[src/rtl/scpu_run_ctrl_pkg.sv]
// Shared encodings for the scpu run-control sequencer: FSM states, host commands, halt causes.
// Optional breakpoint logic in the top is enabled by defining SCPU_RUN_CTRL_BREAKPOINT_EN.
package scpu_run_ctrl_pkg;

  typedef enum logic [1:0] {
    RC_ST_BOOT   = 2'd0,
    RC_ST_HALTED = 2'd1,
    RC_ST_RUN    = 2'd2,
    RC_ST_STEP   = 2'd3
  } rc_state_e;

  typedef enum logic [1:0] {
    RC_CMD_RUN   = 2'd0,
    RC_CMD_STEP  = 2'd1,
    RC_CMD_HALT  = 2'd2,
    RC_CMD_RESET = 2'd3
  } rc_cmd_e;

  typedef enum logic [1:0] {
    RC_CAUSE_NONE = 2'd0,
    RC_CAUSE_HLT  = 2'd1,
    RC_CAUSE_HOST = 2'd2,
    RC_CAUSE_BKPT = 2'd3
  } rc_cause_e;

  // Width of a counter that must be able to hold the value n.
  function automatic int unsigned cnt_width(input int unsigned n);
    return (n < 2) ? 1 : $clog2(n + 1);
  endfunction

endpackage

[src/rtl/scpu_run_ctrl_sat_counter.sv]
// Up-counter with enable and synchronous clear that sticks at all-ones instead of wrapping.
module sat_counter #(
  parameter int W = 8
) (
  input  logic         clk,
  input  logic         rst,
  input  logic         clr,
  input  logic         en,
  output logic [W-1:0] count
);

  always_ff @(posedge clk or posedge rst) begin
    if (rst) begin
      count <= '0;
    end else if (clr) begin
      count <= '0;
    end else if (en && (count != '1)) begin
      count <= count + W'(1);
    end
  end

endmodule

[src/rtl/scpu_run_ctrl.sv]
// Run-control sequencer for the single-cycle core: owns core reset/clock-enable, takes host commands.
// Define SCPU_RUN_CTRL_BREAKPOINT_EN to add the single PC breakpoint; otherwise bp_* inputs are ignored.
module scpu_run_ctrl
  import scpu_run_ctrl_pkg::*;
#(
  parameter int RST_CYCLES = 4,
  parameter int CNT_W      = 32
) (
  input  logic             clk,
  input  logic             reset,
  input  logic             cmd_valid,
  output logic             cmd_ready,
  input  logic [1:0]       cmd_op,
  input  logic             core_halt,
  input  logic [31:0]      core_pc,
  input  logic             bp_set,
  input  logic             bp_clr,
  input  logic [31:0]      bp_addr,
  output logic             core_reset,
  output logic             core_en,
  output logic [1:0]       state,
  output logic [1:0]       halt_cause,
  output logic [CNT_W-1:0] cycle_count
);

  localparam int BOOT_W = cnt_width(RST_CYCLES);

  rc_state_e         state_q;
  rc_cause_e         cause_q;
  rc_cmd_e           cmd;
  logic              cmd_fire;
  logic              bp_hit;
  logic              stop;
  logic              boot_done;
  logic              enter_boot;
  logic [BOOT_W-1:0] boot_cnt;

  assign cmd        = rc_cmd_e'(cmd_op);
  assign cmd_fire   = cmd_valid & cmd_ready;
  assign stop       = core_halt | bp_hit;
  assign boot_done  = (boot_cnt == BOOT_W'(RST_CYCLES - 1));
  assign state      = state_q;
  assign halt_cause = cause_q;

  // A RESET command only wins in RUN when nothing of higher priority stops the core.
  assign enter_boot = cmd_fire && (cmd == RC_CMD_RESET) &&
                      ((state_q == RC_ST_HALTED) || ((state_q == RC_ST_RUN) && !stop));

  always_comb begin
    // NOTE: every output gets a default before the case so no path can infer a latch.
    core_en   = 1'b0;
    cmd_ready = 1'b0;
    unique case (state_q)
      RC_ST_BOOT:   ;
      RC_ST_HALTED: cmd_ready = 1'b1;
      RC_ST_RUN: begin
        core_en   = !stop;
        cmd_ready = 1'b1;
      end
      RC_ST_STEP:   core_en = !core_halt;
    endcase
  end

  always_ff @(posedge clk or posedge reset) begin
    // NOTE: state registers use non-blocking assignments so every branch sees pre-edge values.
    if (reset) begin
      state_q    <= RC_ST_BOOT;
      core_reset <= 1'b1;
      cause_q    <= RC_CAUSE_NONE;
    end else begin
      unique case (state_q)
        RC_ST_BOOT: begin
          if (boot_done) begin
            state_q    <= RC_ST_HALTED;
            core_reset <= 1'b0;
          end
        end
        RC_ST_HALTED: begin
          if (cmd_fire) begin
            unique case (cmd)
              RC_CMD_RUN: begin
                state_q <= RC_ST_RUN;
                cause_q <= RC_CAUSE_NONE;
              end
              RC_CMD_STEP: begin
                state_q <= RC_ST_STEP;
                cause_q <= RC_CAUSE_NONE;
              end
              RC_CMD_RESET: begin
                state_q    <= RC_ST_BOOT;
                core_reset <= 1'b1;
                cause_q    <= RC_CAUSE_NONE;
              end
              RC_CMD_HALT: ;
            endcase
          end
        end
        RC_ST_RUN: begin
          if (stop) begin
            state_q <= RC_ST_HALTED;
            cause_q <= core_halt ? RC_CAUSE_HLT : RC_CAUSE_BKPT;
          end else if (cmd_fire && (cmd == RC_CMD_HALT)) begin
            state_q <= RC_ST_HALTED;
            cause_q <= RC_CAUSE_HOST;
          end else if (cmd_fire && (cmd == RC_CMD_RESET)) begin
            state_q    <= RC_ST_BOOT;
            core_reset <= 1'b1;
            cause_q    <= RC_CAUSE_NONE;
          end
        end
        RC_ST_STEP: begin
          state_q <= RC_ST_HALTED;
          cause_q <= core_halt ? RC_CAUSE_HLT : RC_CAUSE_HOST;
        end
      endcase
    end
  end

  // The boot counter idles at zero outside BOOT, so every entry into BOOT starts a fresh count.
  sat_counter #(.W(BOOT_W)) u_boot_cnt (
    .clk   (clk),
    .rst   (reset),
    .clr   (state_q != RC_ST_BOOT),
    .en    (state_q == RC_ST_BOOT),
    .count (boot_cnt)
  );

  sat_counter #(.W(CNT_W)) u_cycle_cnt (
    .clk   (clk),
    .rst   (reset),
    .clr   (enter_boot),
    .en    (core_en),
    .count (cycle_count)
  );

`ifdef SCPU_RUN_CTRL_BREAKPOINT_EN
  logic [31:0] bp_pc;
  logic        bp_valid;
  logic        skip;

  // skip masks the breakpoint for the first RUN cycle so resuming from it executes that instruction.
  always_ff @(posedge clk or posedge reset) begin
    if (reset) begin
      bp_pc    <= '0;
      bp_valid <= 1'b0;
      skip     <= 1'b0;
    end else begin
      if (bp_set) begin
        bp_pc    <= bp_addr;
        bp_valid <= 1'b1;
      end else if (bp_clr) begin
        bp_valid <= 1'b0;
      end
      skip <= (state_q == RC_ST_HALTED) && cmd_fire && (cmd == RC_CMD_RUN);
    end
  end

  assign bp_hit = (state_q == RC_ST_RUN) && bp_valid && (core_pc == bp_pc) && !skip;
`else
  logic unused_bp;

  assign unused_bp = ^{bp_set, bp_clr, bp_addr, core_pc};
  assign bp_hit    = 1'b0;
`endif

endmodule

[config.mk]
export PLATFORM = asap7
export DESIGN_NAME = scpu_run_ctrl
export DESIGN_NICKNAME = d
export VERILOG_FILES = /design/src/rtl/scpu_run_ctrl_pkg.sv /design/src/rtl/scpu_run_ctrl_sat_counter.sv /design/src/rtl/scpu_run_ctrl.sv
export SDC_FILE = /design/constraint.sdc
export NUM_CORES = 1
export LEC_CHECK = 0
export ABC_AREA = 1
export BUFFER_PORTS_ARGS = -buffer_cell BUFx2_ASAP7_75t_R
export CAP_MARGIN = 20
export CORE_MARGIN = 3
export CORE_UTILIZATION = 50
export CORNER = WC
export CTS_CLUSTER_SIZE = 14
export DETAILED_ROUTE_END_ITERATION = 8
export GPL_TIMING_DRIVEN = 0
export PLACE_DENSITY = 0.75
export SLEW_MARGIN = 10
export SYNTH_ARGS = -nofsm -noshare
export SYNTH_HDL_FRONTEND = slang
export SYNTH_SLANG_ARGS = --single-unit
[constraint.sdc]
# times in ps, capacitances in fF
create_clock -name clk -period 680 [get_ports clk]
set_input_delay 136 -clock clk [delete_from_list [all_inputs] [get_ports clk]]
set_output_delay 136 -clock clk [all_outputs]
set_load 2 [all_outputs]
[asap7_excerpts/config.mk]
# From asap7/config.mk (excerpt)
# A value set with ?= is a default, which the design's own settings replace.
export DONT_USE_CELLS          = *x1p*_ASAP7* *xp*_ASAP7*
export DONT_USE_CELLS          += SDF* ICG*
export IO_PLACER_H             ?= M4
export IO_PLACER_V             ?= M5
export MIN_ROUTING_LAYER       ?= M2
export MIN_CLK_ROUTING_LAYER   ?= M4
export MAX_ROUTING_LAYER       ?= M7
[asap7_excerpts/tech.lef]
# From asap7/lef/asap7_tech_1x_201209.lef (excerpt)
LAYER M2
  TYPE ROUTING ;
  DIRECTION HORIZONTAL ;
  WIDTH 0.018 ;
  PITCH 0.045 0.036 ;
END M2
LAYER M3
  TYPE ROUTING ;
  DIRECTION VERTICAL ;
  PITCH 0.036 ;
  WIDTH 0.018 ;
END M3
LAYER M4
  TYPE ROUTING ;
  DIRECTION HORIZONTAL ;
  PITCH 0.048 ;
  WIDTH 0.024 ;
END M4
LAYER M5
  TYPE ROUTING ;
  DIRECTION VERTICAL ;
  PITCH 0.048 ;
  WIDTH 0.024 ;
END M5
LAYER M6
  TYPE ROUTING ;
  DIRECTION HORIZONTAL ;
  PITCH 0.064 ;
  WIDTH 0.032 ;
END M6
LAYER M7
  TYPE ROUTING ;
  DIRECTION VERTICAL ;
  PITCH 0.064 ;
  WIDTH 0.032 ;
  TYPE ROUTING ;
  DIRECTION VERTICAL ;
END M7
# From asap7/lef/asap7sc7p5t_28_R_1x_220121a.lef (excerpt)
SITE asap7sc7p5t
  CLASS CORE ;
  SIZE 0.054 BY 0.270 ;
END asap7sc7p5t
[asap7_excerpts/setRC.tcl]
# From asap7/setRC.tcl (excerpt)
# Resistance in kohm and capacitance in fF, per um of wire. Final timing uses extracted values instead.
set_layer_rc -layer M2 -resistance 4.62311E-02 -capacitance 1.84542E-01
set_layer_rc -layer M3 -resistance 3.63251E-02 -capacitance 1.53955E-01
set_layer_rc -layer M4 -resistance 2.03083E-02 -capacitance 1.89434E-01
set_layer_rc -layer M5 -resistance 1.93005E-02 -capacitance 1.71593E-01
set_layer_rc -layer M6 -resistance 1.18619E-02 -capacitance 1.76146E-01
set_layer_rc -layer M7 -resistance 1.25311E-02 -capacitance 1.47030E-01
set_wire_rc -signal -resistance 3.23151E-02 -capacitance 1.73323E-01
set_wire_rc -clock -resistance 5.13971E-02 -capacitance 1.44549E-01
[asap7_excerpts/cells.lib]
/* Excerpt of the cell library that the flow read, with its values unchanged. Cells: for some kinds
   of gate, the type with the most instances after synthesis of run 1. Some cells of the worst setup
   path after layout of run 1 are included. Delay tables are given for some arcs of that path. Units
   and nominal conditions, the same in each file, are given once. Everything else is left out. */
/* asap7/lib/NLDM/asap7sc7p5t_INVBUF_RVT_SS_nldm_220122.lib.gz */
library (asap7sc7p5t_INVBUF_RVT_SS_nldm_211120) {
  delay_model : table_lookup;
  capacitive_load_unit (1,ff);
  leakage_power_unit : "1pW";
  time_unit : "1ps";
  voltage_unit : "1V";
  nom_temperature : 100;
  nom_voltage : 0.63;
  operating_conditions (PVT_0P63V_100C) {
    process : 1;
    temperature : 100;
    voltage : 0.63;
  }
  lu_table_template (delay_template_7x7_x1) {
    variable_1 : input_net_transition;
    variable_2 : total_output_net_capacitance;
  }
  cell (BUFx6f_ASAP7_75t_R) {
    area : 0.1458;
    pin (Y) {
      direction : output;
      function : "A";
      timing () {
        related_pin : "A";
        timing_sense : positive_unate;
        timing_type : combinational;
        cell_fall (delay_template_7x7_x1) {
          index_1 ("5, 10, 20, 40, 80, 160, 320");
          index_2 ("2.88, 5.76, 11.52, 23.04, 46.08, 92.16, 184.32");
          values ( \
            "23.4347, 26.8166, 32.4494, 42.4492, 61.4884, 99.0754, 174.014", \
            "25.3251, 28.6431, 34.2268, 44.2316, 63.2571, 100.827, 175.808", \
            "28.8082, 32.1925, 37.8381, 47.8333, 66.8814, 104.484, 179.415", \
            "35.6888, 39.0962, 44.7122, 54.6717, 73.7153, 111.175, 186.126", \
            "45.8207, 49.4843, 55.4354, 65.6246, 84.6795, 122.125, 197.015", \
            "59.1864, 63.2342, 69.599, 80.1976, 99.4632, 136.81, 211.456", \
            "76.2117, 80.7925, 87.8708, 99.0524, 118.571, 156.154, 230.7" \
          );
        }
      }
    }
    pin (A) {
      direction : input;
      capacitance : 1.11924;
    }
  }
}
/* asap7/lib/NLDM/asap7sc7p5t_OA_RVT_SS_nldm_211120.lib.gz */
library (asap7sc7p5t_OA_RVT_SS_nldm_211120) {
  cell (OAI21x1_ASAP7_75t_R) {
    area : 0.11664;
    leakage_power () {
      value : 1909.21;
    }
    pin (Y) {
      direction : output;
      function : "(!A1 * !A2) + (!B)";
    }
    pin (A1) {
      direction : input;
      capacitance : 1.02824;
    }
    pin (A2) {
      direction : input;
      capacitance : 0.874367;
    }
    pin (B) {
      direction : input;
      capacitance : 1.16756;
    }
  }
}
/* asap7/lib/NLDM/asap7sc7p5t_SIMPLE_RVT_SS_nldm_211120.lib.gz */
library (asap7sc7p5t_SIMPLE_RVT_SS_nldm_211120) {
  lu_table_template (delay_template_7x7_x1) {
    variable_1 : input_net_transition;
    variable_2 : total_output_net_capacitance;
  }
  cell (NAND2x1_ASAP7_75t_R) {
    area : 0.08748;
    leakage_power () {
      value : 1019.9;
    }
    pin (Y) {
      direction : output;
      function : "(!A) + (!B)";
    }
    pin (A) {
      direction : input;
      capacitance : 0.924899;
    }
    pin (B) {
      direction : input;
      capacitance : 0.924444;
    }
  }
  cell (NAND2x2_ASAP7_75t_R) {
    area : 0.1458;
    pin (Y) {
      direction : output;
      function : "(!A) + (!B)";
      timing () {
        related_pin : "A";
        timing_sense : negative_unate;
        timing_type : combinational;
        cell_rise (delay_template_7x7_x1) {
          index_1 ("5, 10, 20, 40, 80, 160, 320");
          index_2 ("1.44, 2.88, 5.76, 11.52, 23.04, 46.08, 92.16");
          values ( \
            "14.9788, 19.7408, 29.1277, 47.7103, 84.7072, 158.603, 306.278", \
            "16.5753, 21.4107, 30.8339, 49.3791, 86.3602, 160.253, 307.951", \
            "20.1572, 24.9434, 34.3372, 53.0471, 89.985, 163.855, 311.448", \
            "26.9107, 32.4294, 42.0363, 60.6491, 97.5008, 171.612, 319.225", \
            "36.1558, 43.7543, 56.1302, 75.4847, 112.696, 186.399, 333.479", \
            "49.1824, 59.5327, 76.3554, 102.763, 143.117, 216.346, 364.073", \
            "67.3829, 81.1114, 104.489, 140.432, 195.75, 278.498, 424.51" \
          );
        }
      }
    }
    pin (A) {
      direction : input;
      capacitance : 1.79122;
    }
    pin (B) {
      direction : input;
      capacitance : 1.91095;
    }
  }
  cell (NOR2x1_ASAP7_75t_R) {
    area : 0.08748;
    leakage_power () {
      value : 1352.53;
    }
    pin (Y) {
      direction : output;
      function : "(!A * !B)";
    }
    pin (A) {
      direction : input;
      capacitance : 0.940205;
    }
    pin (B) {
      direction : input;
      capacitance : 0.955654;
    }
  }
  cell (NOR2x2_ASAP7_75t_R) {
    area : 0.1458;
    pin (Y) {
      direction : output;
      function : "(!A * !B)";
      timing () {
        related_pin : "B";
        timing_sense : negative_unate;
        timing_type : combinational;
        cell_rise (delay_template_7x7_x1) {
          index_1 ("5, 10, 20, 40, 80, 160, 320");
          index_2 ("1.44, 2.88, 5.76, 11.52, 23.04, 46.08, 92.16");
          values ( \
            "12.3459, 17.1051, 26.3921, 44.7847, 81.5403, 154.86, 301.297", \
            "13.7736, 18.5848, 27.926, 46.3576, 82.9721, 156.307, 302.844", \
            "16.6781, 21.4803, 30.8185, 49.2726, 85.8668, 159.17, 305.61", \
            "20.7427, 27.0768, 37.1449, 55.6709, 92.3044, 165.312, 311.849", \
            "25.6614, 34.1829, 47.7069, 68.4338, 105.231, 178.364, 324.004", \
            "31.064, 42.6619, 60.8391, 88.4123, 131.155, 204.422, 350.074", \
            "36.9558, 51.8464, 76.2493, 112.993, 170.197, 256.391, 402.976" \
          );
        }
      }
    }
    pin (A) {
      direction : input;
      capacitance : 1.81013;
    }
    pin (B) {
      direction : input;
      capacitance : 1.92722;
    }
  }
}
Yosys cells after proc, flatten, opt, wreduce, memory -nomap -nowiden
Cells that the tools add are included.
- register bits after elaboration: 40
- input port bits: 72
- output and inout port bits: 39
- equal/unequal tests: 18
- muxes and demuxes: 26
- reductions and logical operators: 21
- bitwise operators: 1
- add/subtract/negate cells: 2
- operator list (operator ; count):
    $mux W32 ; 2
    $add A32 B1 Y32 const B ; 1
    $ne A32 B32 Y1 const B ; 1
    $mux W2 ; 10
    $ne A2 B2 Y1 const B ; 6
    $pmux W2 S3 ; 2
    $eq A2 B2 Y1 const B ; 4
    $mux W1 ; 8
    $pmux W2 S4 ; 1
    $reduce_and A4 Y1 ; 2
    $reduce_and A7 Y1 ; 1
    $logic_and A1 B1 Y1 ; 6
    $mux W3 ; 2
    $reduce_bool A2 Y1 ; 3
    $reduce_bool A3 Y1 ; 2
    $eq A2 B1 Y1 const B ; 2
    $logic_not A2 Y1 ; 2
    $ne A4 B1 Y1 const B ; 1
    $ne A4 B3 Y1 const B ; 1
    $reduce_or A2 Y1 ; 2
    $add A3 B1 Y3 const B ; 1
    $eq A3 B2 Y1 const B ; 1
    $ne A3 B3 Y1 const B ; 1
    $pmux W1 S3 ; 1
    5 further kinds ; 5

Longest topological paths before layout
Gate-level depths: netlist of run 1.
- word-level depth: 9
- mapped depth: 10

By module
Synthesis of run 1 repeated with hierarchy kept, for this count alone.
- cells, all modules: 386
- area, all modules: 49.557 µm²
- by module, submodules not included (module ; sequential area each (µm²) ; cells an instance ; instances ; area an instance (µm²)):
    sat_counter at u_cycle_cnt ; 12.131 ; 303 ; 1 ; 39.031
    scpu_run_ctrl ; 1.895 ; 63 ; 1 ; 7.757
    sat_counter at u_boot_cnt ; 1.137 ; 20 ; 1 ; 2.770

Least setup slack after synthesis of run 1
OpenSTA, ideal clock, no wires.
- kind: register to register
- from: register u_cycle_cnt.count[4]
- to: register u_cycle_cnt.count[15]
- path buffers: 1
- setup slack: 207.2 ps
- cell stages (with the launch flop): 10
- data required time: 643.2 ps
- data arrival time: 435.9 ps
- period minus slack after synthesis: 472.8 ps
- cells stage by stage: DFFASRHQNx1 NOR2x1 NAND2x2 NOR2x2 NAND2x2 OAI21x1 NOR2x2 INVx3 BUFx6f OAI21x1
- word-level cells in the longest chain between the ends: 3
- elaborated cells between the ends (all ways): 6
- classes of those cells: add/sub (1); eq/ne (1); mux (2); reduce/logical (2)
- RTL lines (what ; line ; RTL):
    from (decl) ; scpu_run_ctrl_sat_counter.sv:9 ; output logic [W-1:0] count
    from (signal assigned) ; scpu_run_ctrl_sat_counter.sv:18 ; count <= count + W'(1);
    $add A32 B1 Y32 or $ne A32 B32 Y1 (tied branches) ; scpu_run_ctrl_sat_counter.sv:18, scpu_run_ctrl_sat_counter.sv:17 ;
    $mux W32 or $logic_and A1 B1 Y1 (tied branches) ; scpu_run_ctrl_sat_counter.sv:17 ; end else if (en && (count != '1)) begin
    $mux W32 or $reduce_bool A2 Y1 (tied branches) ; - ;
Several ways; a longest one is shown, not always the timed one. The select of a mux whose other input is x is not followed.
A chain may end at the register's enable or synchronous reset.

Worst setup path after layout of run 1
- from: register u_cycle_cnt.count[1]
- to: register u_cycle_cnt.count[18]
The elaborated chain is that of the path after synthesis.

Cells and area after synthesis of run 1, for the excerpt's cell types
- cells by type (library cell ; count ; area of all instances (µm²)):
    NOR2x1 ; 71 ; 6.211
    NAND2x1 ; 59 ; 5.161
    OAI21x1 ; 54 ; 6.299
    NOR2x2 ; 7 ; 1.021
    BUFx6f ; 4 ; 0.583
    NAND2x2 ; 4 ; 0.583
    other types (27) ; 183 ; 30.064
    total ; 382 ; 49.922

Worst setup path after layout of run 1, arc by arc
Extracted parasitics: loads include the wires, and delays are computed at the effective capacitance, not at the whole load.
- kind: register to register
- clock arrival at the launching flip-flop: 77.5 ps
- arcs (library cell ; pins ; edges ; wire delay to the input (ps) ; slew at the input (ps) ; fanout ; load (fF) ; cell delay (ps)):
    DFFASRHQNx1 ; CLK to QN ; rise to rise ; 0.0 ; 51.1 ; 3 ; 3.89 ; 120.1
    NOR2x2 ; B to Y ; rise to fall ; 0.6 ; 78.1 ; 4 ; 4.84 ; 42.1
    NAND2x2 ; A to Y ; fall to rise ; 0.7 ; 45.7 ; 5 ; 6.82 ; 47.3
    NOR2x2 ; A to Y ; rise to fall ; 0.6 ; 63.9 ; 8 ; 8.27 ; 49.7
    NAND2x2 ; A to Y ; fall to rise ; 1.8 ; 60.2 ; 4 ; 4.40 ; 43.8
    OAI21x1 ; A1 to Y ; rise to fall ; 0.2 ; 51.4 ; 4 ; 7.83 ; 53.5
    NOR2x2 ; B to Y ; fall to rise ; 1.2 ; 86.4 ; 2 ; 2.73 ; 33.9
    INVx3 ; A to Y ; rise to fall ; 0.2 ; 44.7 ; 6 ; 7.73 ; 30.1
    BUFx6f ; A to Y ; fall to fall ; 2.0 ; 37.6 ; 10 ; 12.94 ; 43.9
    OAI21x1 ; A1 to Y ; fall to rise ; 3.4 ; 32.7 ; 1 ; 0.61 ; 22.1
- data arrival time: 574.8 ps
- data required time: 731.6 ps
- setup slack: 156.8 ps

==> run metrics, run 1 <==
Placeable Area=96.6 um2; Setup crit end kind=register; Final GP Congestion=0.559; share of layout cells above drive strength 1=0.232; YS warnings=1; outcome=finished, final reports clean; grt ovf=0; PwrDens=3740 nW/um2; Reg power frac=0.307; global-route wire length before repair=1640 um; post-CTS setup buffer count=0; Clock Tree Root=BUFx2; Worst-Skew Late Latency=80 ps; CP arrival=575 ps; antenna-violating nets left=0; global-route usage over all layers=0.0486; min cycle time layout=523 ps; Switching Fraction=0.461; crit path cell chain=NOR2x2, NAND2x2, NOR2x2, NAND2x2, OAI21x1, NOR2x2, INVx3, BUFx6f, OAI21x1; Area Overhead vs Synth=16.3%; CTS tree=done; Worst-path clk slew=56 ps; Post-CTS Hold Buffers=0; Final nets=546; Clock power frac=0.140; post-cts gate resize count=0; Die X-Extent=16.0 um; # H-tree levels=2; max cap viols=0; DR vias=3,379; cell count after synthesis=382; hpwl dp=874 um; number of global-route vias before repair=3,262; Bufs on Longest Clock Path=2; Die Ht=16.0 um; most frequent CP cell=NOR2x2; Max VDD drop=1480 uV; Post-DP Area=57.3 um2; CTS buffer count=5; Setup Skew=8.90 ps; Starting DRT DRC Count=39; FMAX=1910 MHz; Comb pwr share=0.553; Startpoint Class=register; Top-Level Pins=111; Worst EP required=732 ps; largest net degree at the start of global routing=18; DRC=0; Setup violations, final=0; Hold Vio Cnt, Final=0; leak pwr=628 nW; Final Hold Slack=67.8 ps; routed wire length=1030 um; Finished Cell Area=58.0 um2; Tcrit/Tclk final=0.769; Seq cells post-synth=40; Synth Area per Inst=0.131 um2; final worst-path setup slack=157 ps; setup TNS=0 ps; WS Path Type=register to register; Seq/Total Area, Yosys=0.304; routed vias/inst=6.19; clock sink total=40; Cell variety after synth=33; Pins Over Slew Limit=0; Worst Tran Pin Value=125 ps; PortBufs=44; Slew headroom=0.609; Psw=0.100 mW; die area=256 um2; Placement Setup Slack=153 ps; critical path's slowest cell=DFFASRHQNx1; CP peak stage delay=120 ps; Routed wire per std cell=1.88 um; critical path fanouts, max=10; mapped cell area=49.9 um2; drt first pass iters=2; Ant. Diodes=0; unrepaired setup endpoints after global routing=no; row cnt=36; Initial Util=0.517; HP Class=input port to async pin; Int Pwr=0.116 mW
## final timing paths
check                                startpoint                    end  slack [ps]  cells after the start
max reg2reg                u_cycle_cnt.count[1]  u_cycle_cnt.count[18]         157                      9
min                                       reset               state[1]          68                      2
max                        u_cycle_cnt.count[1]  u_cycle_cnt.count[18]         157                      9
min in group clk                      core_halt          halt_cause[0]          80                      3
max in group asynchronous                 reset             core_reset         500                      3
min reg2reg                       halt_cause[1]          halt_cause[1]          83                      1
## power by group through the flow
stage	sequential [mW]	combinational, mW	clock [mW]
6_report	0.0667	0.120	0.0304
5_1_grt	0.0677	0.127	0.0331
4_1_cts	0.0668	0.122	0.0311
3_5_place_dp	0.0681	0.121	0
3_3_place_gp	0.0680	0.119	0
2_1_floorplan	0.0669	0.0973	0
## cell families after synthesis
group | share of synthesized area
AND/OR/NAND/NOR | 0.397
AO/OA/AOI/OAI | 0.170
buffers and inverters | 0.0864
flip-flops | 0.304
XOR/XNOR | 0.0418
other | 0.000876
## state kept, by name (all words and copies together), names as in the netlist
name,flops
halt_cause,2
u_boot_cnt.count,3
u_cycle_cnt.count,32
core_reset,1
state,2
## synthesized netlist by cell type (all sizes together)
library cell,instances,share of area
OR2,1,0.0018
AO21,3,0.0053
DFFASRHQN,40,0.30
AND4,1,0.0020
AO32,1,0.0023
AND3,6,0.011
XNOR2,1,0.0032
OA21,2,0.0041
AND2,9,0.016
OAI21,54,0.13
NAND2,63,0.12
NOR2,78,0.14
OA31,1,0.0044
AOI22,1,0.0029
XOR2,12,0.039
BUF,11,0.034
INV,57,0.052
TIEHI,1,0.00088
AOI211,1,0.0035
AOI21,8,0.019
NAND3,26,0.094
NOR3,4,0.013
OAI22,1,0.0029
## layer usage
metal  wire length (um)  vias to the layer above  GRT usage
M6                    0                        0          0
M1                    -                     1331          -
M4                   90                       36     0.0203
M7                    0                        -          0
M3                  534                      159      0.105
M2                  369                     1853     0.0960
M5                   34                        0     0.0136
## worst max-delay path, delay by kind of cell (launching register included)
family | cells | cell delay [ps]
AO/OA/AOI/OAI | 2 | 76
buffers and inverters | 2 | 74
flip-flops | 1 | 120
AND/OR/NAND/NOR | 5 | 217
## cell usage in the layout, fill, tap and decap left out
| cell type | instances |
|---|---|
| AOI22x1 | 1 |
| NOR2x2 | 7 |
| OAI22x1 | 1 |
| XNOR2x2 | 1 |
| XOR2x2 | 12 |
| NOR3x1 | 4 |
| BUFx12 | 1 |
| NOR2x1 | 71 |
| AND2x2 | 9 |
| OA21x2 | 2 |
| INVx1 | 52 |
| NAND3x1 | 22 |
| OR2x2 | 1 |
| AOI211x1 | 1 |
| DFFASRHQNx1 | 40 |
| BUFx8 | 2 |
| OAI21x1 | 54 |
| NAND3x2 | 4 |
| INVx2 | 3 |
| BUFx12f | 3 |
| BUFx6f | 5 |
| BUFx3 | 1 |
| AOI21x1 | 8 |
| TIEHIx1 | 40 |
| AO32x1 | 1 |
| NAND2x1 | 59 |
| AO21x1 | 3 |
| BUFx2 | 51 |
| INVx4 | 1 |
| BUFx5 | 1 |
| INVx3 | 1 |
| AND4x1 | 1 |
| NAND2x2 | 4 |
| OA31x2 | 1 |
| AND3x1 | 6 |
## cell type report
cell class / instances / area, um2
multi-input cells: 273 / 30.4
well taps: 72 / 2.10
inverters: 57 / 2.61
plain buffers: 11 / 1.72
repair buffers: 46 / 3.59
fillers: 556 / 38.5
flip-flops and latches: 40 / 15.2
clock buffers: 7 / 0.714
tie cells: 40 / 1.75
## through the flow
step	instances	utilization	power, mW
finish	546	0.601	0.217
global placement	537	0.590	0.187
floorplan	421	-	0.164
global route	546	0.601	0.227
detailed placement	539	0.594	0.189
CTS	546	0.601	0.220
Power figures use the tool's default switching activity.
==> run 2: changes to the inputs <==
--- a/config.mk
+++ b/config.mk
@@ -5,7 +5,7 @@
 export SDC_FILE = /design/constraint.sdc
 export NUM_CORES = 1
 export LEC_CHECK = 0
-export ABC_AREA = 1
+export ABC_AREA = 0
 export BUFFER_PORTS_ARGS = -buffer_cell BUFx2_ASAP7_75t_R
 export CAP_MARGIN = 20
 export CORE_MARGIN = 3
@@ -14,7 +14,7 @@
 export CTS_CLUSTER_SIZE = 14
 export DETAILED_ROUTE_END_ITERATION = 8
 export GPL_TIMING_DRIVEN = 0
-export PLACE_DENSITY = 0.75
+export PLACE_DENSITY = 0.78
 export SLEW_MARGIN = 10
 export SYNTH_ARGS = -nofsm -noshare
 export SYNTH_HDL_FRONTEND = slang
==> constraint.sdc (replaced) <==
# times in ps, capacitances in fF
create_clock -name clk -period 500 [get_ports clk]
set_input_delay 100 -clock clk [delete_from_list [all_inputs] [get_ports clk]]
set_output_delay 100 -clock clk [all_outputs]
set_load 2 [all_outputs]
==> run 2 against run 1 <==
  * Via count fell by 9.9%
  * Global-route usage about the same
  * Synthesized area down 26%
  * Register-to-register slack worse by 150 ps
  * Clock power up 37%
  * Count of clock-buffer cells in the layout is 1 lower
  * Combinational power shrank 7%
  * Design area is 19% lower
  * Maximum frequency grew 5.6%
  * First-iteration DRC count increased by 130%
  * Critical path depth did not move
  * Sequential power rose by 32%
  * Critical path type unchanged
  * Highest routed layer unchanged
==> run metrics, run 2 <==
DR vias=3,044 (was 3,379); Critical R2R Launch=u_cycle_cnt.count[0] (was u_cycle_cnt.count[1]); routed wire length=889 um (was 1030 um); Final Hold Slack=23.4 ps (was 67.8 ps); CP arrival=577 ps (was 575 ps); fraction of registers with async set/reset=1.00 (unchanged); Initial Util=0.531 (was 0.517); Setup Skew=9.66 ps (was 8.90 ps); # H-tree levels=2 (unchanged); clock sink total=40 (unchanged); Top-Level Pins=111 (unchanged); PortBufs=44 (unchanged); HP Class=input port to async pin (unchanged); fin cells=453 (was 546); Synth area leader=DFFASRHQNx1 (unchanged); Pins Over Slew Limit=0 (unchanged); Tcrit/Tclk final=0.991 (was 0.769); number of cells after detailed placement=417 (was 539); grt ovf=0 (unchanged); commonest non-fill, non-tap cells in the layout=96 x BUFx2, 42 x INVx1, 40 x DFFASRHQNx1, 40 x TIEHIx1, 20 x OR3x1 (was 71 x NOR2x1, 59 x NAND2x1, 54 x OAI21x1, 52 x INVx1, 51 x BUFx2); cell count after synthesis=272 (was 382); die area=212 um2 (was 256 um2); Startpoint Class=register (unchanged); Setup violations, final=0 (unchanged); Seq/Total Area, Yosys=0.413 (was 0.304); Clock power frac=0.173 (was 0.140); Worst Tran Pin Value=85.1 ps (was 125 ps); WS Path Type=register to register (unchanged); Switching Fraction=0.393 (was 0.461); Post-CTS Hold Buffers=0 (unchanged); max reg flops=32 (unchanged); Cell variety after synth=36 (was 33); Largest Register=u_cycle_cnt.count (unchanged); Placeable Area=69.1 um2 (was 96.6 um2); DRC=0 (unchanged); Sequential Area=15.2 um2 (unchanged); Starting DRT DRC Count=89 (was 39); Die X-Extent=14.6 um (was 16.0 um); Reg2Reg Depth=9 (unchanged); Psw=0.0952 mW (was 0.100 mW); setup TNS=0 ps (unchanged); Die Ht=14.6 um (was 16.0 um); Seq cells post-synth=40 (unchanged); Ant. Diodes=0 (unchanged); critical path fanouts, max=7 (was 10); leak pwr=541 nW (was 628 nW); Int Pwr=0.146 mW (was 0.116 mW); final worst-path setup slack=4.74 ps (was 157 ps); Routed wire per std cell=1.96 um (was 1.88 um); number of global-route vias before repair=2,649 (was 3,262); Bufs on Longest Clock Path=2 (unchanged); drt first pass iters=3 (was 2); Hold Vio Cnt, Final=0 (unchanged); Comb pwr share=0.464 (was 0.553); Area Overhead vs Synth=27.5% (was 16.3%); Reg power frac=0.364 (was 0.307); Final GP Congestion=0.548 (was 0.559); list of most frequent post-synthesis cells=43 x INVx1, 40 x DFFASRHQNx1, 21 x BUFx2, 20 x OR3x1, 18 x AND3x1 (was 71 x NOR2x1, 59 x NAND2x1, 54 x OAI21x1, 53 x INVx1, 40 x DFFASRHQNx1); PwrDens=5170 nW/um2 (was 3740 nW/um2); min cycle time layout=495 ps (was 523 ps); YS warnings=1 (unchanged); Most used DFF post-synth=DFFASRHQNx1 (unchanged); biggest regs=u_cycle_cnt.count: 32 flops, u_boot_cnt.count: 3 flops (unchanged); Worst EP required=582 ps (was 732 ps); Placement Setup Slack=-18.6 ps (was 153 ps); most common cell in the netlist=INVx1 (was NOR2x1); global-route usage over all layers=0.0491 (was 0.0486); Synth Area per Inst=0.135 um2 (was 0.131 um2); share of layout cells above drive strength 1=0.402 (was 0.232); outcome=finished, final reports clean (unchanged); Worst-path clk slew=60 ps (was 56 ps); Setup crit end kind=register (unchanged); mapped cell area=36.7 um2 (was 49.9 um2); Final nets=464 (was 546); largest net degree at the start of global routing=20 (was 18); global-route wire length before repair=1360 um (was 1640 um); max cap viols=0 (unchanged); R2R setup slack=5 ps (was 157 ps); CTS tree=done (unchanged); FMAX=2020 MHz (was 1910 MHz); CTS buffer count=5 (unchanged); unrepaired setup endpoints after global routing=yes (was no); Max VDD drop=1780 uV (was 1480 uV); routed vias/inst=6.72 (was 6.19); final-layout fill cell count=408 (was 556); Yosys top cell area share=0.413 (was 0.304); row cnt=30 (was 36); Slew headroom=0.734 (was 0.609); commonest non-fill, non-tap cell in the layout=BUFx2 (was NOR2x1); antenna-violating nets left=0 (unchanged); Clock Tree Root=BUFx2 (unchanged); synth top area cells=DFFASRHQNx1 41%, INVx1 5.1%, OR3x1 4.8% (was DFFASRHQNx1 30%, OAI21x1 13%, NOR2x1 12%); terminus of the critical flop-to-flop path=u_cycle_cnt.count[4] (was u_cycle_cnt.count[18]); hpwl dp=678 um (was 874 um); Multi-input gate area=17.5 um2 (was 30.4 um2); Worst-Skew Late Latency=82 ps (was 80 ps)
[run 2: repair_timing]
action,4_1_cts,5_1_grt
setup endpoints to repair,7,5
endpoints found under the hold margin,0,0
gates resized for setup,1,5
setup buffers,13,17
pin swaps,0,7
cloned,0,0
[run 2: worst max path at each step]
stage                     startpoint                     to  depth (start not counted)
2_1_floorplan   u_cycle_cnt.count[2]  u_cycle_cnt.count[13]                          8
3_5_place_dp   u_cycle_cnt.count[22]  u_cycle_cnt.count[11]                          7
4_1_cts        u_cycle_cnt.count[22]  u_cycle_cnt.count[11]                          7
5_1_grt         u_cycle_cnt.count[0]   u_cycle_cnt.count[4]                          9
3_3_place_gp   u_cycle_cnt.count[22]  u_cycle_cnt.count[11]                          7
6_report        u_cycle_cnt.count[0]   u_cycle_cnt.count[4]                          9
[run 2: power groups by stage]
stage          Sequential (mW)  Clock, mW  Combinational, mW
3_5_place_dp            0.0957          0              0.101
2_1_floorplan           0.0930          0             0.0733
6_report                0.0880     0.0418              0.112
3_3_place_gp            0.0955          0             0.0987
4_1_cts                 0.0886     0.0425              0.114
5_1_grt                 0.0892     0.0445              0.120
[run 2: area by class of cell]
cell class | instances | area share
inverter | 44 | 0.0417
tap | 60 | 0.0374
clock inverter | 2 | 0.00343
buffer | 25 | 0.0455
multi-input combinational | 160 | 0.374
clock buffer | 6 | 0.0121
sequential | 40 | 0.324
timing repair buffer | 76 | 0.124
tie | 40 | 0.0374
[run 2: critical path, stage by stage, from the launching register on]
cell         delay, ps
DFFASRHQNx1        109
OR4x1               70
BUFx6f              34
OR3x2               68
OR4x1               66
BUFx6f              33
BUFx3               28
BUFx2               28
AO21x1              31
AND3x1              27
[run 2: metrics by stage]
step           power (mW)   util  cell area [um2]
3_5_place_dp        0.197  0.633             43.8
3_3_place_gp        0.194  0.628             43.4
6_report            0.242  0.677             46.8
5_1_grt             0.253  0.677             46.8
4_1_cts             0.245  0.658             45.5
2_1_floorplan       0.166      -             38.4
[run 2: kinds of logic (layout without fill, tap and decap cells)]
group	after synthesis	count (layout)	share of synthesized area
AO/OA/AOI/OAI	67	67	0.228
XOR/XNOR	1	1	0.00437
buffers and inverters	71	153	0.115
flip-flops	40	40	0.413
other	1	40	0.00119
AND/OR/NAND/NOR	92	92	0.238
[run 2: routing by layer]
metal / vias up / wire [um] / share of wire / GRT usage
M7: - / 0 / 0 / 0
M6: 0 / 0 / 0 / 0
M5: 0 / 32 / 0.036 / 0.0152
M4: 34 / 95 / 0.11 / 0.0157
M3: 215 / 460 / 0.52 / 0.105
M2: 1656 / 301 / 0.34 / 0.100
M1: 1139 / - / - / -
==> run 3: changes to the inputs <==
==> constraint.sdc (replaced) <==
# times in ps, capacitances in fF
create_clock -name clk -period 538 [get_ports clk]
set_input_delay 107.6 -clock clk [delete_from_list [all_inputs] [get_ports clk]]
set_output_delay 107.6 -clock clk [all_outputs]
set_load 2 [all_outputs]
==> run 3 against run 2 <==
  * Wire length shrank 3.9%
  * Clock power shrank 6.7%
  * Non-clock buffer count shrank 22
  * Power shrank 8.7%
  * Setup slack gained 5.8 ps
  * Largest power group unchanged
  * Highest routed layer unchanged
==> run metrics, run 3 (synthesized netlist as in run 2, its figures left out) <==
post-CTS setup buffer count=0 (was 13); Setup violations, final=0 (unchanged); die area=212 um2 (unchanged); Starting DRT DRC Count=81 (was 89); CTS buffer count=5 (unchanged); largest net degree at the start of global routing=20 (unchanged); FMAX=1900 MHz (was 2020 MHz); Worst Tran Pin Value=93.2 ps (was 85.1 ps); Hold Vio Cnt, Final=0 (unchanged); Clock Tree Root=BUFx2 (unchanged); Worst-Skew Late Latency=82 ps (about the same); DRC=0 (unchanged); WS Path Type=register to register (unchanged); number of global-route vias before repair=2,616 (was 2,649); Top delay family on crit path=simple AND/OR/NAND/NOR gates (unchanged); Die X-Extent=14.6 um (unchanged); clock sink total=40 (unchanged); Post-CTS Hold Buffers=0 (unchanged); Post-DP Area=43.8 um2 (unchanged); PwrDens=4920 nW/um2 (was 5170 nW/um2); CP peak stage delay=125 ps (was 109 ps); Slew headroom=0.709 (was 0.734); Routed wire per std cell=1.98 um (was 1.96 um); Tcrit/Tclk final=0.980 (was 0.991); Setup Skew=9.13 ps (was 9.66 ps); Ant. Diodes=0 (unchanged); antenna-violating nets left=0 (unchanged); R2R setup slack=11 ps (was 5 ps); buffer and inverter count on the worst path=2 (was 4); outcome=finished, final reports clean (unchanged); drt first pass iters=4 (was 3); critical path fanouts, max=10 (was 7); CTS tree=done (unchanged); Bufs on Longest Clock Path=2 (unchanged); terminus of the critical flop-to-flop path=u_cycle_cnt.count[11] (was u_cycle_cnt.count[4]); Critical R2R Launch=u_cycle_cnt.count[20] (was u_cycle_cnt.count[0]); grt ovf=0 (unchanged); HP Class=input port to async pin (unchanged); Final Hold Slack=29.1 ps (was 23.4 ps); Placeable Area=69.1 um2 (unchanged); commonest non-fill, non-tap cell in the layout=BUFx2 (unchanged); row cnt=30 (unchanged); hpwl dp=678 um (unchanged); biggest regs=u_cycle_cnt.count: 32 flops, u_boot_cnt.count: 3 flops (unchanged); DR vias=2,917 (was 3,044); Top-Level Pins=111 (unchanged); global-route wire length before repair=1340 um (was 1360 um); Area Overhead vs Synth=22.4% (was 27.5%); PortBufs=44 (unchanged); commonest non-fill, non-tap cells in the layout=76 x BUFx2, 42 x INVx1, 40 x DFFASRHQNx1, 40 x TIEHIx1, 20 x OR3x1 (was 96 x BUFx2, 42 x INVx1, 40 x DFFASRHQNx1, 40 x TIEHIx1, 20 x OR3x1); critical path's slowest cell=DFFASRHQNx1 (unchanged); Die Ht=14.6 um (unchanged); unrepaired setup endpoints after global routing=no (was yes); Initial Util=0.531 (unchanged); setup TNS=0 ps (unchanged); Pins Over Slew Limit=0 (unchanged); Finished Cell Area=44.9 um2 (was 46.8 um2); Startpoint Class=register (unchanged); Worst-path clk slew=61 ps (was 60 ps); final-layout fill cell count=414 (was 408); Placement Setup Slack=19.4 ps (was -18.6 ps); Worst EP required=594 ps (was 582 ps); crit path cell chain=OR5x1, NOR2x1, AND4x1, BUFx3, BUFx3, OA21x2, OA21x2 (was OR4x1, BUFx6f, OR3x2, OR4x1, BUFx6f, BUFx3, BUFx2, AO21x1, AND3x1); final worst-path setup slack=10.6 ps (was 4.74 ps); Largest Register=u_cycle_cnt.count (unchanged); post-cts gate resize count=0 (was 1); CP arrival=584 ps (was 577 ps); global-route usage over all layers=0.0481 (was 0.0491); post-layout util=0.650 (was 0.677); routed wire length=854 um (was 889 um); min cycle time layout=527 ps (was 495 ps); Setup crit end kind=register (unchanged); max cap viols=0 (unchanged); # H-tree levels=2 (unchanged); Final nets=442 (was 464); Final GP Congestion=0.548 (unchanged); routed vias/inst=6.77 (was 6.72); Reg2Reg Depth=7 (was 9); leak pwr=507 nW (was 541 nW); Max VDD drop=1630 uV (was 1780 uV); share of layout cells above drive strength 1=0.361 (was 0.402); max reg flops=32 (unchanged)
[run 3: routing by layer]
layer	GRT usage	vias to the layer above	wire length, um
M1	-	1095	-
M2	0.0967	1606	294
M3	0.103	185	443
M4	0.0169	31	85
M5	0.0158	0	31
M6	0	0	0
M7	0	-	0
[run 3: through the flow]
stage               total power [mW]  cells
floorplan                      0.155    311
global placement               0.180    415
detailed placement             0.183    417
CTS                            0.221    425
global route                   0.231    431
finish                         0.221    431
[run 3: final cells by class]
class | count | area [um2] | area share
sequential | 40 | 15.2 | 0.337
clock buffer | 6 | 0.569 | 0.0127
timing repair buffer | 52 | 4.02 | 0.0896
tap | 60 | 1.75 | 0.0389
clock inverter | 2 | 0.160 | 0.00357
buffer | 27 | 2.29 | 0.0509
multi-input combinational | 160 | 17.3 | 0.384
tie | 40 | 1.75 | 0.0389
inverter | 44 | 1.95 | 0.0435
[run 3: how the worst max path moves through the flow]
stage                                startpoint                    end  slack, ps  cells after the start
final                     u_cycle_cnt.count[20]  u_cycle_cnt.count[11]         11                      7
after global routing      u_cycle_cnt.count[16]  u_cycle_cnt.count[11]        0.8                      7
after CTS                 u_cycle_cnt.count[22]  u_cycle_cnt.count[11]          7                      7
after detailed placement  u_cycle_cnt.count[22]  u_cycle_cnt.count[11]         19                      7
after global placement    u_cycle_cnt.count[22]  u_cycle_cnt.count[11]         21                      7
after floorplan            u_cycle_cnt.count[2]  u_cycle_cnt.count[13]         51                      8
[run 3: report_power, final]
group | switching (mW) | total (mW) | leakage [nW] | internal, mW
clock network | 0.0239 | 0.0390 | 11.4 | 0.0151
logic | 0.0470 | 0.0953 | 417 | 0.0479
registers | 0.0163 | 0.0867 | 78.5 | 0.0704
